File: src/rtl/clock_pkg.sv
// rtl/clock_pkg.sv - shared widths, limits and mode sequencing for clock_ctrl
// The SET_AH/SET_AM states exist only when CLOCK_ALARM_EN is defined.
package clock_pkg;

   localparam int HOUR_W     = 5;
   localparam int MIN_W      = 6;
   localparam logic [MIN_W-1:0] SEC_MAX = 6'd59;
   localparam logic [MIN_W-1:0] MIN_MAX = 6'd59;
   localparam int RING_TICKS = 60;

`ifdef CLOCK_ALARM_EN
   typedef enum logic [2:0] {
      RUN    = 3'd0,
      SET_H  = 3'd1,
      SET_M  = 3'd2,
      SET_AH = 3'd3,
      SET_AM = 3'd4
   } state_e;
`else
   typedef enum logic [1:0] {
      RUN   = 2'd0,
      SET_H = 2'd1,
      SET_M = 2'd2
   } state_e;
`endif

   function automatic state_e next_state(state_e s);
      case (s)
         RUN:    return SET_H;
         SET_H:  return SET_M;
`ifdef CLOCK_ALARM_EN
         SET_M:  return SET_AH;
         SET_AH: return SET_AM;
`endif
         default: return RUN;
      endcase
   endfunction

endpackage

File: src/rtl/clock_ctrl_if.sv
// rtl/clock_ctrl_if.sv - tick/button inputs and display outputs of clock_ctrl
interface clock_ctrl_if;

   logic       tick_1hz;
   logic       btn_mode;
   logic       btn_inc;
   logic [4:0] hour;
   logic [5:0] minute;
   logic [5:0] second;
   logic [1:0] mode;
   logic       blink;
   logic       chime;
   logic       alarm_ring;

   modport master (
      output tick_1hz, btn_mode, btn_inc,
      input  hour, minute, second, mode, blink, chime, alarm_ring
   );

   modport slave (
      input  tick_1hz, btn_mode, btn_inc,
      output hour, minute, second, mode, blink, chime, alarm_ring
   );

endinterface

File: src/rtl/btn_edge.sv
// rtl/btn_edge.sv - registered rising-edge detector for a debounced button level
module btn_edge (
   input  logic clk,
   input  logic rst_n,
   input  logic btn,
   output logic press
);

   logic btn_q, btn_d;
   logic armed_q, armed_d;

   // armed_q masks the first sampled cycle so a level held through reset is not a press
   always_comb begin
      btn_d   = btn;
      armed_d = 1'b1;
   end

   always_ff @(posedge clk or negedge rst_n) begin
      if (!rst_n) begin
         btn_q   <= 1'b0;
         armed_q <= 1'b0;
      end else begin
         btn_q   <= btn_d;
         armed_q <= armed_d;
      end
   end

   assign press = btn & ~btn_q & armed_q;

endmodule

File: src/rtl/clock_ctrl.sv
// rtl/clock_ctrl.sv - hh:mm:ss time keeper with run/set sequencing, blink and hourly chime
// Defining CLOCK_ALARM_EN adds alarm_h/alarm_m, the SET_AH/SET_AM states and alarm_ring.
module clock_ctrl
   import clock_pkg::*;
#(
   parameter int HOUR_MOD = 24
) (
   input  logic        clk_100Mhz,
   input  logic        rst_n,
   clock_ctrl_if.slave bus
);

   localparam logic [HOUR_W-1:0] HOUR_LAST = HOUR_W'(HOUR_MOD - 1);

   logic mode_press, inc_press;

   btn_edge u_mode_edge (.clk(clk_100Mhz), .rst_n(rst_n), .btn(bus.btn_mode), .press(mode_press));
   btn_edge u_inc_edge  (.clk(clk_100Mhz), .rst_n(rst_n), .btn(bus.btn_inc),  .press(inc_press));

   state_e            state_q, state_d;
   logic [HOUR_W-1:0] hour_q, hour_d;
   logic [MIN_W-1:0]  minute_q, minute_d;
   logic [MIN_W-1:0]  second_q, second_d;
   logic              blink_q, blink_d;
   logic              chime_q, chime_d;

   always_comb begin
      state_d  = state_q;
      hour_d   = hour_q;
      minute_d = minute_q;
      second_d = second_q;
      blink_d  = blink_q;
      chime_d  = 1'b0;

      if (mode_press) state_d = next_state(state_q);

      // A RUN tick is applied even when a mode press leaves RUN in the same cycle
      if (state_q == RUN && bus.tick_1hz) begin
         second_d = (second_q == SEC_MAX) ? '0 : second_q + 1'b1;
         if (second_q == SEC_MAX) begin
            minute_d = (minute_q == MIN_MAX) ? '0 : minute_q + 1'b1;
            if (minute_q == MIN_MAX) begin
               hour_d  = (hour_q == HOUR_LAST) ? '0 : hour_q + 1'b1;
               chime_d = 1'b1;
            end
         end
      end

      if (inc_press && !mode_press) begin
         case (state_q)
            SET_H:   hour_d   = (hour_q == HOUR_LAST) ? '0 : hour_q + 1'b1;
            SET_M:   minute_d = (minute_q == MIN_MAX) ? '0 : minute_q + 1'b1;
            default: ;
         endcase
      end

      if (state_q != RUN && state_d == RUN) second_d = '0;

      if (state_d == RUN)                          blink_d = 1'b0;
      else if (state_q != RUN && bus.tick_1hz)    blink_d = ~blink_q;
   end

   always_ff @(posedge clk_100Mhz or negedge rst_n) begin
      if (!rst_n) begin
         state_q  <= RUN;
         hour_q   <= '0;
         minute_q <= '0;
         second_q <= '0;
         blink_q  <= 1'b0;
         chime_q  <= 1'b0;
      end else begin
         state_q  <= state_d;
         hour_q   <= hour_d;
         minute_q <= minute_d;
         second_q <= second_d;
         blink_q  <= blink_d;
         chime_q  <= chime_d;
      end
   end

`ifdef CLOCK_ALARM_EN
   localparam logic [5:0] RING_LAST = 6'(RING_TICKS - 1);

   logic [HOUR_W-1:0] alarm_h_q, alarm_h_d;
   logic [MIN_W-1:0]  alarm_m_q, alarm_m_d;
   logic              ring_q, ring_d;
   logic [5:0]        ring_cnt_q, ring_cnt_d;

   always_comb begin
      alarm_h_d  = alarm_h_q;
      alarm_m_d  = alarm_m_q;
      ring_d     = ring_q;
      ring_cnt_d = ring_cnt_q;

      if (inc_press && !mode_press && state_q == SET_AH)
         alarm_h_d = (alarm_h_q == HOUR_LAST) ? '0 : alarm_h_q + 1'b1;
      if (inc_press && !mode_press && state_q == SET_AM)
         alarm_m_d = (alarm_m_q == MIN_MAX) ? '0 : alarm_m_q + 1'b1;

      if (state_q == RUN && bus.tick_1hz) begin
         if (hour_d == alarm_h_q && minute_d == alarm_m_q && second_d == '0) begin
            ring_d     = 1'b1;
            ring_cnt_d = '0;
         end else if (ring_q) begin
            if (ring_cnt_q == RING_LAST) ring_d = 1'b0;
            else                         ring_cnt_d = ring_cnt_q + 1'b1;
         end
      end

      if (inc_press || state_d != RUN) ring_d = 1'b0;
   end

   always_ff @(posedge clk_100Mhz or negedge rst_n) begin
      if (!rst_n) begin
         alarm_h_q  <= '0;
         alarm_m_q  <= '0;
         ring_q     <= 1'b0;
         ring_cnt_q <= '0;
      end else begin
         alarm_h_q  <= alarm_h_d;
         alarm_m_q  <= alarm_m_d;
         ring_q     <= ring_d;
         ring_cnt_q <= ring_cnt_d;
      end
   end

   assign bus.alarm_ring = ring_q;
`else
   assign bus.alarm_ring = 1'b0;
`endif

   assign bus.hour   = hour_q;
   assign bus.minute = minute_q;
   assign bus.second = second_q;
   assign bus.mode   = state_q[1:0];
   assign bus.blink  = blink_q;
   assign bus.chime  = chime_q;

endmodule
File: src/flat_wrapper.sv
// flat-port wrapper written by rule: the top's interface ports become plain ports
module clock_ctrl_flat import clock_pkg::*;
#(
   parameter int HOUR_MOD = 24
)
  (clk_100Mhz, rst_n, bus_tick_1hz, bus_btn_mode, bus_btn_inc, bus_hour, bus_minute, bus_second, bus_mode, bus_blink, bus_chime, bus_alarm_ring);
  clock_ctrl_if bus_i ();
  input  logic clk_100Mhz;
  input  logic rst_n;
  input wire logic [$bits(bus_i.tick_1hz)-1:0] bus_tick_1hz;
  input wire logic [$bits(bus_i.btn_mode)-1:0] bus_btn_mode;
  input wire logic [$bits(bus_i.btn_inc)-1:0] bus_btn_inc;
  output wire logic [$bits(bus_i.hour)-1:0] bus_hour;
  output wire logic [$bits(bus_i.minute)-1:0] bus_minute;
  output wire logic [$bits(bus_i.second)-1:0] bus_second;
  output wire logic [$bits(bus_i.mode)-1:0] bus_mode;
  output wire logic [$bits(bus_i.blink)-1:0] bus_blink;
  output wire logic [$bits(bus_i.chime)-1:0] bus_chime;
  output wire logic [$bits(bus_i.alarm_ring)-1:0] bus_alarm_ring;
  assign bus_i.tick_1hz = bus_tick_1hz;
  assign bus_i.btn_mode = bus_btn_mode;
  assign bus_i.btn_inc = bus_btn_inc;
  assign bus_hour = bus_i.hour;
  assign bus_minute = bus_i.minute;
  assign bus_second = bus_i.second;
  assign bus_mode = bus_i.mode;
  assign bus_blink = bus_i.blink;
  assign bus_chime = bus_i.chime;
  assign bus_alarm_ring = bus_i.alarm_ring;
  clock_ctrl #(.HOUR_MOD(HOUR_MOD)) u_core (.clk_100Mhz(clk_100Mhz), .rst_n(rst_n), .bus(bus_i));
endmodule
File: config.mk
export PLATFORM = ihp-sg13g2
export DESIGN_NAME = clock_ctrl_flat
export DESIGN_NICKNAME = d
export VERILOG_FILES = /design/src/rtl/clock_pkg.sv /design/src/rtl/clock_ctrl_if.sv /design/src/rtl/btn_edge.sv /design/src/rtl/clock_ctrl.sv /design/src/flat_wrapper.sv
export SDC_FILE = /design/constraint.sdc
export NUM_CORES = 1
export LEC_CHECK = 0
export BUFFER_PORTS_ARGS = -buffer_cell sg13g2_buf_2
export CORE_UTILIZATION = 54
export DETAILED_ROUTE_END_ITERATION = 7
export MAX_ROUTING_LAYER = Metal4
export PLACE_DENSITY = 0.91
export REMOVE_ABC_BUFFERS = 1
export SLEW_MARGIN = 15
export SYNTH_ARGS = -nofsm -noshare
export SYNTH_HDL_FRONTEND = slang
export SYNTH_SLANG_ARGS = --single-unit
File: constraint.sdc
create_clock -name clk_100Mhz -period 1.1 [get_ports clk_100Mhz]
set_input_delay 0.165 -clock clk_100Mhz [delete_from_list [all_inputs] [get_ports clk_100Mhz]]
set_output_delay 0.165 -clock clk_100Mhz [all_outputs]
set_load 0.1 [all_outputs]
==> results of run 1 <==
report_power, final:
group | internal [uW] | switching (uW) | total (uW)
registers | 1480 | 147 | 1630
clock network | 91.1 | 174 | 265
logic | 333 | 1070 | 1400
total | 1910 | 1390 | 3300
what timing repair did:
action,in CTS,in global routing
pin swaps,1,5
setup endpoints to repair,2,9
setup buffers,2,3
resized for setup,0,3
layout make-up:
type | instances | area, um2
flip-flops and latches | 24 | 1180
repair buffers | 49 | 403
clock buffers | 5 | 45.4
inverters | 6 | 34.5
tie cells | 2 | 14.5
multi-input cells | 84 | 893
fillers | 175 | 1180
layout by cell type, fill, tap and decap left out:
cell type,Yosys,routed
dfrbpq_1,24,23
o21ai_1,11,11
and4_2,1,1
a21oi_2,2,2
buf_1,1,23
nand2b_1,4,4
or2_1,3,3
nor4_2,1,2
mux2_1,6,6
tiehi,1,1
and2_2,1,1
a21oi_1,10,10
nor2_1,8,8
and3_1,1,1
xor2_1,1,1
buf_2,0,31
nand3b_1,3,3
nand2_1,6,6
inv_2,1,1
inv_1,5,5
nand3_1,7,7
nand4_1,2,2
xnor2_1,6,6
dfrbpq_2,0,1
nor2b_1,6,6
tielo,1,1
nor3_1,4,4
kinds of logic after synthesis:
| group | share of synthesized area |
|---|---|
| buffers and inverters | 0.0197 |
| AND/OR/NAND/NOR | 0.214 |
| XOR/XNOR | 0.0481 |
| other | 0.00687 |
| multiplexers | 0.0515 |
| flip-flops | 0.556 |
| AO/OA/AOI/OAI | 0.104 |
per-layer routing:
| layer | wire length (um) | part of all wire | GRT usage |
|---|---|---|---|
| Metal2 | 2330 | 0.60 | 0.173 |
| Metal3 | 1510 | 0.39 | 0.0777 |
| Metal4 | 62 | 0.016 | 0 |
| Metal5 | 0 | 0 | - |
worst max-delay path, cell delays in order, from the launching register on:
cell and delay, ns:
dfrbpq_1 0.24, nand2_1 0.13, nor3_1 0.17, nand3_1 0.15
buf_1 0.11, a21oi_2 0.10, mux2_1 0.18
sequential cells by signal, indices dropped and copies added (netlist names):
| signal | cells |
|---|---|
| u_core.bus.blink | 1 |
| u_core.bus.chime | 1 |
| u_core.bus.hour | 5 |
| u_core.bus.minute | 6 |
| u_core.bus.mode | 2 |
| u_core.bus.second | 6 |
| u_core.u_inc_edge.btn_q | 1 |
| u_core.u_mode_edge.armed_q | 1 |
| u_core.u_mode_edge.btn_q | 1 |
cells in the mapped netlist (4+ instances only):
master / n
nor2_1: 8
mux2_1: 6
xnor2_1: 6
o21ai_1: 11
nand2b_1: 4
nand3_1: 7
nor3_1: 4
dfrbpq_1: 24
nand2_1: 6
inv_1: 5
nor2b_1: 6
a21oi_1: 10
how the worst max path moves through the flow:
stage,endpoint,slack [ns],cells after the start
after floorplan,u_core.bus.hour[4]$_DFF_PN0_,-0.34,5
after global placement,u_core.bus.hour[4]$_DFF_PN0_,0.04,5
after detailed placement,u_core.bus.hour[4]$_DFF_PN0_,0.01,4
after CTS,u_core.bus.hour[1]$_DFF_PN0_,0.002,7
after global routing,u_core.bus.hour[4]$_DFF_PN0_,-0.15,6
final,u_core.bus.hour[4]$_DFF_PN0_,-0.08,6
stage by stage:
| stage | utilization | std cells | total power (uW) |
|---|---|---|---|
| final | 0.686 | 170 | 3300 |
| after global routing | 0.686 | 170 | 3420 |
| after CTS | 0.676 | 167 | 3290 |
| after detailed placement | 0.660 | 160 | 3040 |
| after global placement | 0.660 | 160 | 2990 |
| after floorplan | - | 116 | 2700 |
==> results.toml, run 1 <==
[placement]
pre_cts_ws_ns = 0.0112
port_buffers = 25
place.gp.congestion = 0.579
postPlaceCellArea_um2 = 2470
dpl.hpwl_um = 2970

[final_layout]
stdcell_area_um2 = 2570
area_growth_pct = 21.5
drive_gt1_frac = 0.229
fin_nets = 177
diodes = 0

[global_route]
antenna_found_initial = 0
grt_pass1_vias = 970
grt_max_degree = 9
grt_overflow = 0
grt.total_usage = 0.0828
grt_pass1_wl_um = 6050

[route]
antenna_left = 0
detail_route.wl_per_cell_um = 23.0
drt_iter0_markers = 82
drc = 0
viasPerCell = 6.04
vias = 1026
wl_um = 3900
drt_pre_antenna_iters = 4

[clocking]
cts.htree.levels = 2
clk_latency_ns = 0.21
clk_pin_slew_ns = 0.07
cts_hold_buf = 0
cts_buffer_depth = 2
clock-root-buffer = "buf_2"
cts_tree = "done"
cts_sinks = 24
cts_inserted_buffers = 5

[critical_path]
startpoint = "u_core.bus.minute[0]$_DFF_PN0_"
crit_required_ns = 1.19
worstPathMaxFanout = 4
cp-end-kind = "flop"
arrival_ns = 1.27
rrSetupSlack_ns = -0.08
rr_startpoint = "u_core.bus.minute[0]$_DFF_PN0_"
startpoint_type = "flop"
crit_type = "flop to flop"
ff2ff_path_depth = 6
r2r_end = "u_core.bus.hour[4]$_DFF_PN0_"

[sta]
fmaxAchievable_mhz = 848
slew_viol_final = 0
rsz0062_at_grt = "true"
fin_setup_tns_ns = -0.178
setup_viol = 4
tightest_slew_ns = 0.238
relSlewSlack = 0.905
drv_fanout = 0
fin_skew_ns = 0.0117
finalHoldViolCount = 0
period_needed_ns = 1.18
worst_slack_ns = -0.0799
holdWs_ns = 0.0501
fin_crit_sh = 1.07

[outcome]
outcome = "complete, but fails checks"
violations = "negative setup slack"

[worst_hold_path]
hp-class = "input port to flop"
min_from = "bus_btn_mode"
hold_path_depth = 1
min_to = "u_core.u_mode_edge.btn_q$_DFF_PN0_"

[pwr]
vdd_drop_max_uv = 7850
power_density_nw_per_um2 = 1280
leakagePower_uw = 0.0887

[yosys]
syn-instance-count = 117
yosysTopAreaCellShare = 0.556
ys_warn_count = 1
ys_seq_area_frac = 0.556
yosysUniqueCellTypes = 26
syn_area_um2 = 2110
synth_area_leaders = "dfrbpq_1 (56%), mux2_1 (5.2%), o21ai_1 (4.7%), a21oi_1 (4.3%), xnor2_1 (4.1%)"
avgSynthCellArea_um2 = 18.1
synth_top_cell_by_area = "dfrbpq_1"
synthFlopType = "dfrbpq_1"
synth_seq_cells = 24

[floorplan]
dieArea_um2 = 9520
fp.dieW_um = 97.6
nWellTaps = 0
core_um2 = 3740
fp-row-count = 16
initial_utilization = 0.564
die_y_um = 97.6
ios = 27

[flow_run]
max_cap_viol_count = 0
Note: power is estimated with default switching activity, not from simulation.
==> run 2: changes to the inputs <==
- clock period: 1.1 -> 1.2 ns (I/O delays scaled with it)
==> results.toml, run 2 (synthesis results as in run 1) <==
[sta]
finalHoldViolCount = 0
drv_fanout = 0
tightest_slew_ns = 0.217
slew_viol_final = 0
setup_viol = 0
relSlewSlack = 0.913
period_needed_ns = 1.14
rsz0062_at_grt = "false"
fin_skew_ns = 0.00647
fmaxAchievable_mhz = 874
holdWs_ns = 0.0738
fin_crit_sh = 0.954

[final_layout]
finish.utilization = 0.660
final_common_cell = "buf_2"
diodes = 0
area_growth_pct = 16.9
fin_nets = 163
layout_common_cells = "buf_2 (30), dfrbpq_1 (23), o21ai_1 (11)"
stdcell_area_um2 = 2470
drive_gt1_frac = 0.250

[floorplan]
initial_utilization = 0.564
core_um2 = 3740
dieArea_um2 = 9520
ios = 27
nWellTaps = 0
fp-row-count = 16
die_y_um = 97.6
fp.dieW_um = 97.6

[route]
detail_route.wl_per_cell_um = 24.0
drt_iter0_markers = 114
drc = 0
drt_pre_antenna_iters = 4
antenna_left = 0
wl_um = 3750
vias = 945
viasPerCell = 6.06

[clocking]
clk_latency_ns = 0.19
clk_pin_slew_ns = 0.07
clock-root-buffer = "buf_2"
cts_tree = "done"
cts_hold_buf = 0
cts_inserted_buffers = 5
cts.htree.levels = 2
cts_buffer_depth = 2
cts_sinks = 24
cts_setup_buffers = 0

[pwr]
vdd_drop_max_uv = 13300
power_density_nw_per_um2 = 1210
leakagePower_uw = 0.0920

[global_route]
grt_pass1_wl_um = 6360
grt_pass1_vias = 957
grt_overflow = 0
antenna_found_initial = 0
grt_max_degree = 9
grt.total_usage = 0.0869

[placement]
place.gp.congestion = 0.580
postPlaceCellArea_um2 = 2410
port_buffers = 25
dpl.hpwl_um = 2980

[critical_path]
crit_required_ns = 1.28
startpoint_type = "flop"
crit_type = "flop to flop"
worstPathMaxFanout = 8
cp-end-kind = "flop"
arrival_ns = 1.22

[worst_hold_path]
hp-class = "input port to flop"

[outcome]
outcome = "complete, no violations"

[flow_run]
max_cap_viol_count = 0
-- run 2: cell types whose count changed in the layout (fill, tap and decap cells not counted), sizes merged --
cell / previous run / this run
buf: 54 / 40
-- run 2: timing repair --
action / CTS / global route
endpoints found under the hold margin: 0 / 0
resized for setup: 1 / 2
endpoints found under the setup margin: 4 / 8
pin swaps: 0 / 1
-- run 2: path summary, 6_finish.rpt --
path	start	endpoint	slack, ns	depth (start not counted)
max reg2reg	u_core.bus.mode[1]$_DFF_PN0_	u_core.bus.minute[5]$_DFF_PN0_	0.06	5
max	u_core.bus.mode[1]$_DFF_PN0_	u_core.bus.minute[5]$_DFF_PN0_	0.06	5
min in group asynchronous	rst_n	u_core.bus.minute[1]$_DFF_PN0_	0.22	1
min reg2reg	u_core.bus.minute[1]$_DFF_PN0_	u_core.bus.minute[1]$_DFF_PN0_	0.33	1
min	bus_btn_mode	u_core.u_mode_edge.btn_q$_DFF_PN0_	0.07	1
max in group asynchronous	rst_n	u_core.bus.blink$_DFFE_PN0P_	0.69	2
-- run 2: cell type report --
cell class,instances,area [um2]
Multi-Input combinational cell,84,900
Tie cell,2,14.5
Sequential cell,24,1180
Clock buffer,5,45.4
Fill cell,186,1270
Inverter,6,34.5
Timing Repair Buffer,35,299
-- run 2: layer usage --
metal	routed length [um]	part of all wire	up-vias	GRT usage
Metal5	0	0	-	-
Metal4	106	0.028	0	0
Metal3	1430	0.38	21	0.0808
Metal2	2210	0.59	426	0.182
Metal1	-	-	498	-
-- run 2: worst max-delay path, cell delays in order, from the launching register on --
cell and delay (ns):
dfrbpq_2 0.25, inv_1 0.12, nor4_2 0.20, a21oi_2 0.13, nor3_1 0.15, mux2_1 0.18
-- run 2: where the power goes --
group	switching (uW)	internal, uW	total (uW)
Sequential	157	1360	1520
Combinational	954	288	1240
Clock	146	83.3	229
Total	1260	1730	2990
-- run 2: metrics by stage --
stage	cells	setup WS, ns	power [uW]	setup TNS, ns
after floorplan	116	-0.239	2470	-2.05
after detailed placement	151	-0.0252	2770	-0.0286
after CTS	156	0.0160	3000	0
final	156	0.0555	2990	0
after global placement	151	0.0764	2720	0
after global routing	156	0.0244	3120	0
==> run 3: changes to the inputs <==
==> constraint.sdc (replaced) <==
create_clock -name clk_100Mhz -period 1.2 [get_ports clk_100Mhz]
set_input_delay 0.06 -clock clk_100Mhz [delete_from_list [all_inputs] [get_ports clk_100Mhz]]
set_output_delay 0.06 -clock clk_100Mhz [all_outputs]
set_load 0.1 [all_outputs]
==> results.toml, run 3 (synthesis results as in run 1) <==
[final_layout]
drive_gt1_frac = 0.258
fin_nets = 166
stdcell_area_um2 = 2510
n_fill_cell = 182
layout_common_cells = "buf_2 (30), dfrbpq_1 (21), o21ai_1 (11)"
finish.utilization = 0.672
area_growth_pct = 19.0
diodes = 0
final_common_cell = "buf_2"

[outcome]
outcome = "complete, no violations"

[clocking]
cts_buffer_depth = 2
clock-root-buffer = "buf_2"
cts_tree = "done"
cts_sinks = 24
cts.htree.levels = 2
clk_pin_slew_ns = 0.07
clk_latency_ns = 0.21
cts_inserted_buffers = 5

[route]
viasPerCell = 6.10
wl_um = 3850
detail_route.wl_per_cell_um = 24.2
drc = 0
drt_pre_antenna_iters = 4
antenna_left = 0
drt_iter0_markers = 134
vias = 970

[placement]
postPlaceCellArea_um2 = 2410
place.gp.congestion = 0.576
port_buffers = 25
dpl.hpwl_um = 3000
pre_cts_ws_ns = 0.0734

[sta]
finalHoldViolCount = 0
relSlewSlack = 0.912
slew_viol_final = 0
fin_setup_tns_ns = 0
fin_skew_ns = 0.0122
fin_crit_sh = 0.934
setup_viol = 0
tightest_slew_ns = 0.220
worst_slack_ns = 0.0787
drv_fanout = 0
fmaxAchievable_mhz = 892
period_needed_ns = 1.12

[critical_path]
crit_slowest_cell = "and4_2"
worstPathMaxFanout = 3
critPathMaxStageDelay_ns = 0.21
cp-end-kind = "flop"
startpoint_type = "flop"
arrival_ns = 1.21
crit_type = "flop to flop"
crit_required_ns = 1.29
path_cells = "and2_2 -> and4_2 -> nand3_1 -> buf_4 -> a21oi_2 -> mux2_1"

[worst_hold_path]
hp-class = "input port to asynchronous set/reset pin"

[global_route]
metal2_usage = 0.184
antenna_found_initial = 0
grt_pass1_vias = 992
use_metal3 = 0.0828
busiest_layer = "Metal2"
grt_pass1_wl_um = 6410
grt.total_usage = 0.0894
grt_use_metal4 = 0.00368
grt_max_degree = 9
grt_overflow = 0

[flow_run]
max_cap_viol_count = 0

[floorplan]
core_um2 = 3740
fp-row-count = 16
ios = 27
nWellTaps = 0
dieArea_um2 = 9520
fp.dieW_um = 97.6
initial_utilization = 0.564
die_y_um = 97.6

[pwr]
power_density_nw_per_um2 = 1190
leakagePower_uw = 0.0915
vdd_drop_max_uv = 10400
run 3: changes by cell type in the layout (fill, tap and decap cells not counted), sizes merged:
cell / before / now
buf: 40 / 41
dlygate4sd3: 0 / 2
run 3: layout make-up:
| class | instances | area [um2] | share of cell area |
|---|---|---|---|
| sequential | 24 | 1180 | 0.470 |
| multi-input combinational | 84 | 893 | 0.355 |
| timing repair buffer | 38 | 347 | 0.138 |
| clock buffer | 5 | 45.4 | 0.0180 |
| inverter | 6 | 34.5 | 0.0137 |
| tie | 2 | 14.5 | 0.00577 |
run 3: power breakdown:
part | internal, uW | switching [uW]
Sequential | 1360 | 153
Combinational | 291 | 948
Clock | 83.4 | 158
Total | 1730 | 1260
run 3: repair_timing:
item,in CTS,in global routing
endpoints found under the setup margin,0,9
gates resized for setup,0,4
setup buffers,0,1
endpoints found under the hold margin,2,0
hold buffers,2,0
run 3: per-layer routing:
| layer | vias to the layer above | wire length, um |
|---|---|---|
| Metal3 | 39 | 1480 |
| Metal1 | 507 | - |
| Metal4 | 0 | 228 |
| Metal2 | 424 | 2140 |
| Metal5 | - | 0 |
run 3: path summary, 6_finish.rpt:
kind | startpoint | to | slack, ns | depth (start not counted)
worst max register to register | u_core.bus.second[1]$_DFFE_PN0P_ | u_core.bus.hour[4]$_DFF_PN0_ | 0.08 | 6
worst min register to register | u_core.bus.minute[1]$_DFF_PN0_ | u_core.bus.minute[1]$_DFF_PN0_ | 0.31 | 1
worst min-delay path | rst_n | u_core.bus.minute[0]$_DFF_PN0_ | 0.07 | 1
worst max-delay path | u_core.bus.second[1]$_DFFE_PN0P_ | u_core.bus.hour[4]$_DFF_PN0_ | 0.08 | 6
min in group clk_100Mhz | bus_tick_1hz | u_core.bus.second[2]$_DFFE_PN0P_ | 0.17 | 5
max in group asynchronous | rst_n | u_core.u_mode_edge.btn_q$_DFF_PN0_ | 0.84 | 2
run 3: critical path: cells and delay by family, from the launching register on:
kind | cells | cell delay (ns)
simple gates | 3 | 0.44
mux | 1 | 0.17
buf+inv | 1 | 0.11
compound gates | 1 | 0.08
flops | 1 | 0.20
run 3: per-stage QoR:
step | power (uW) | std cells | hold slack (ns)
floorplan | 2470 | 116 | 0.0922
global placement | 2730 | 151 | 0.157
detailed placement | 2770 | 151 | 0.160
CTS | 3000 | 158 | 0.0732
global route | 3130 | 159 | 0.0531
finish | 2990 | 159 | 0.0684
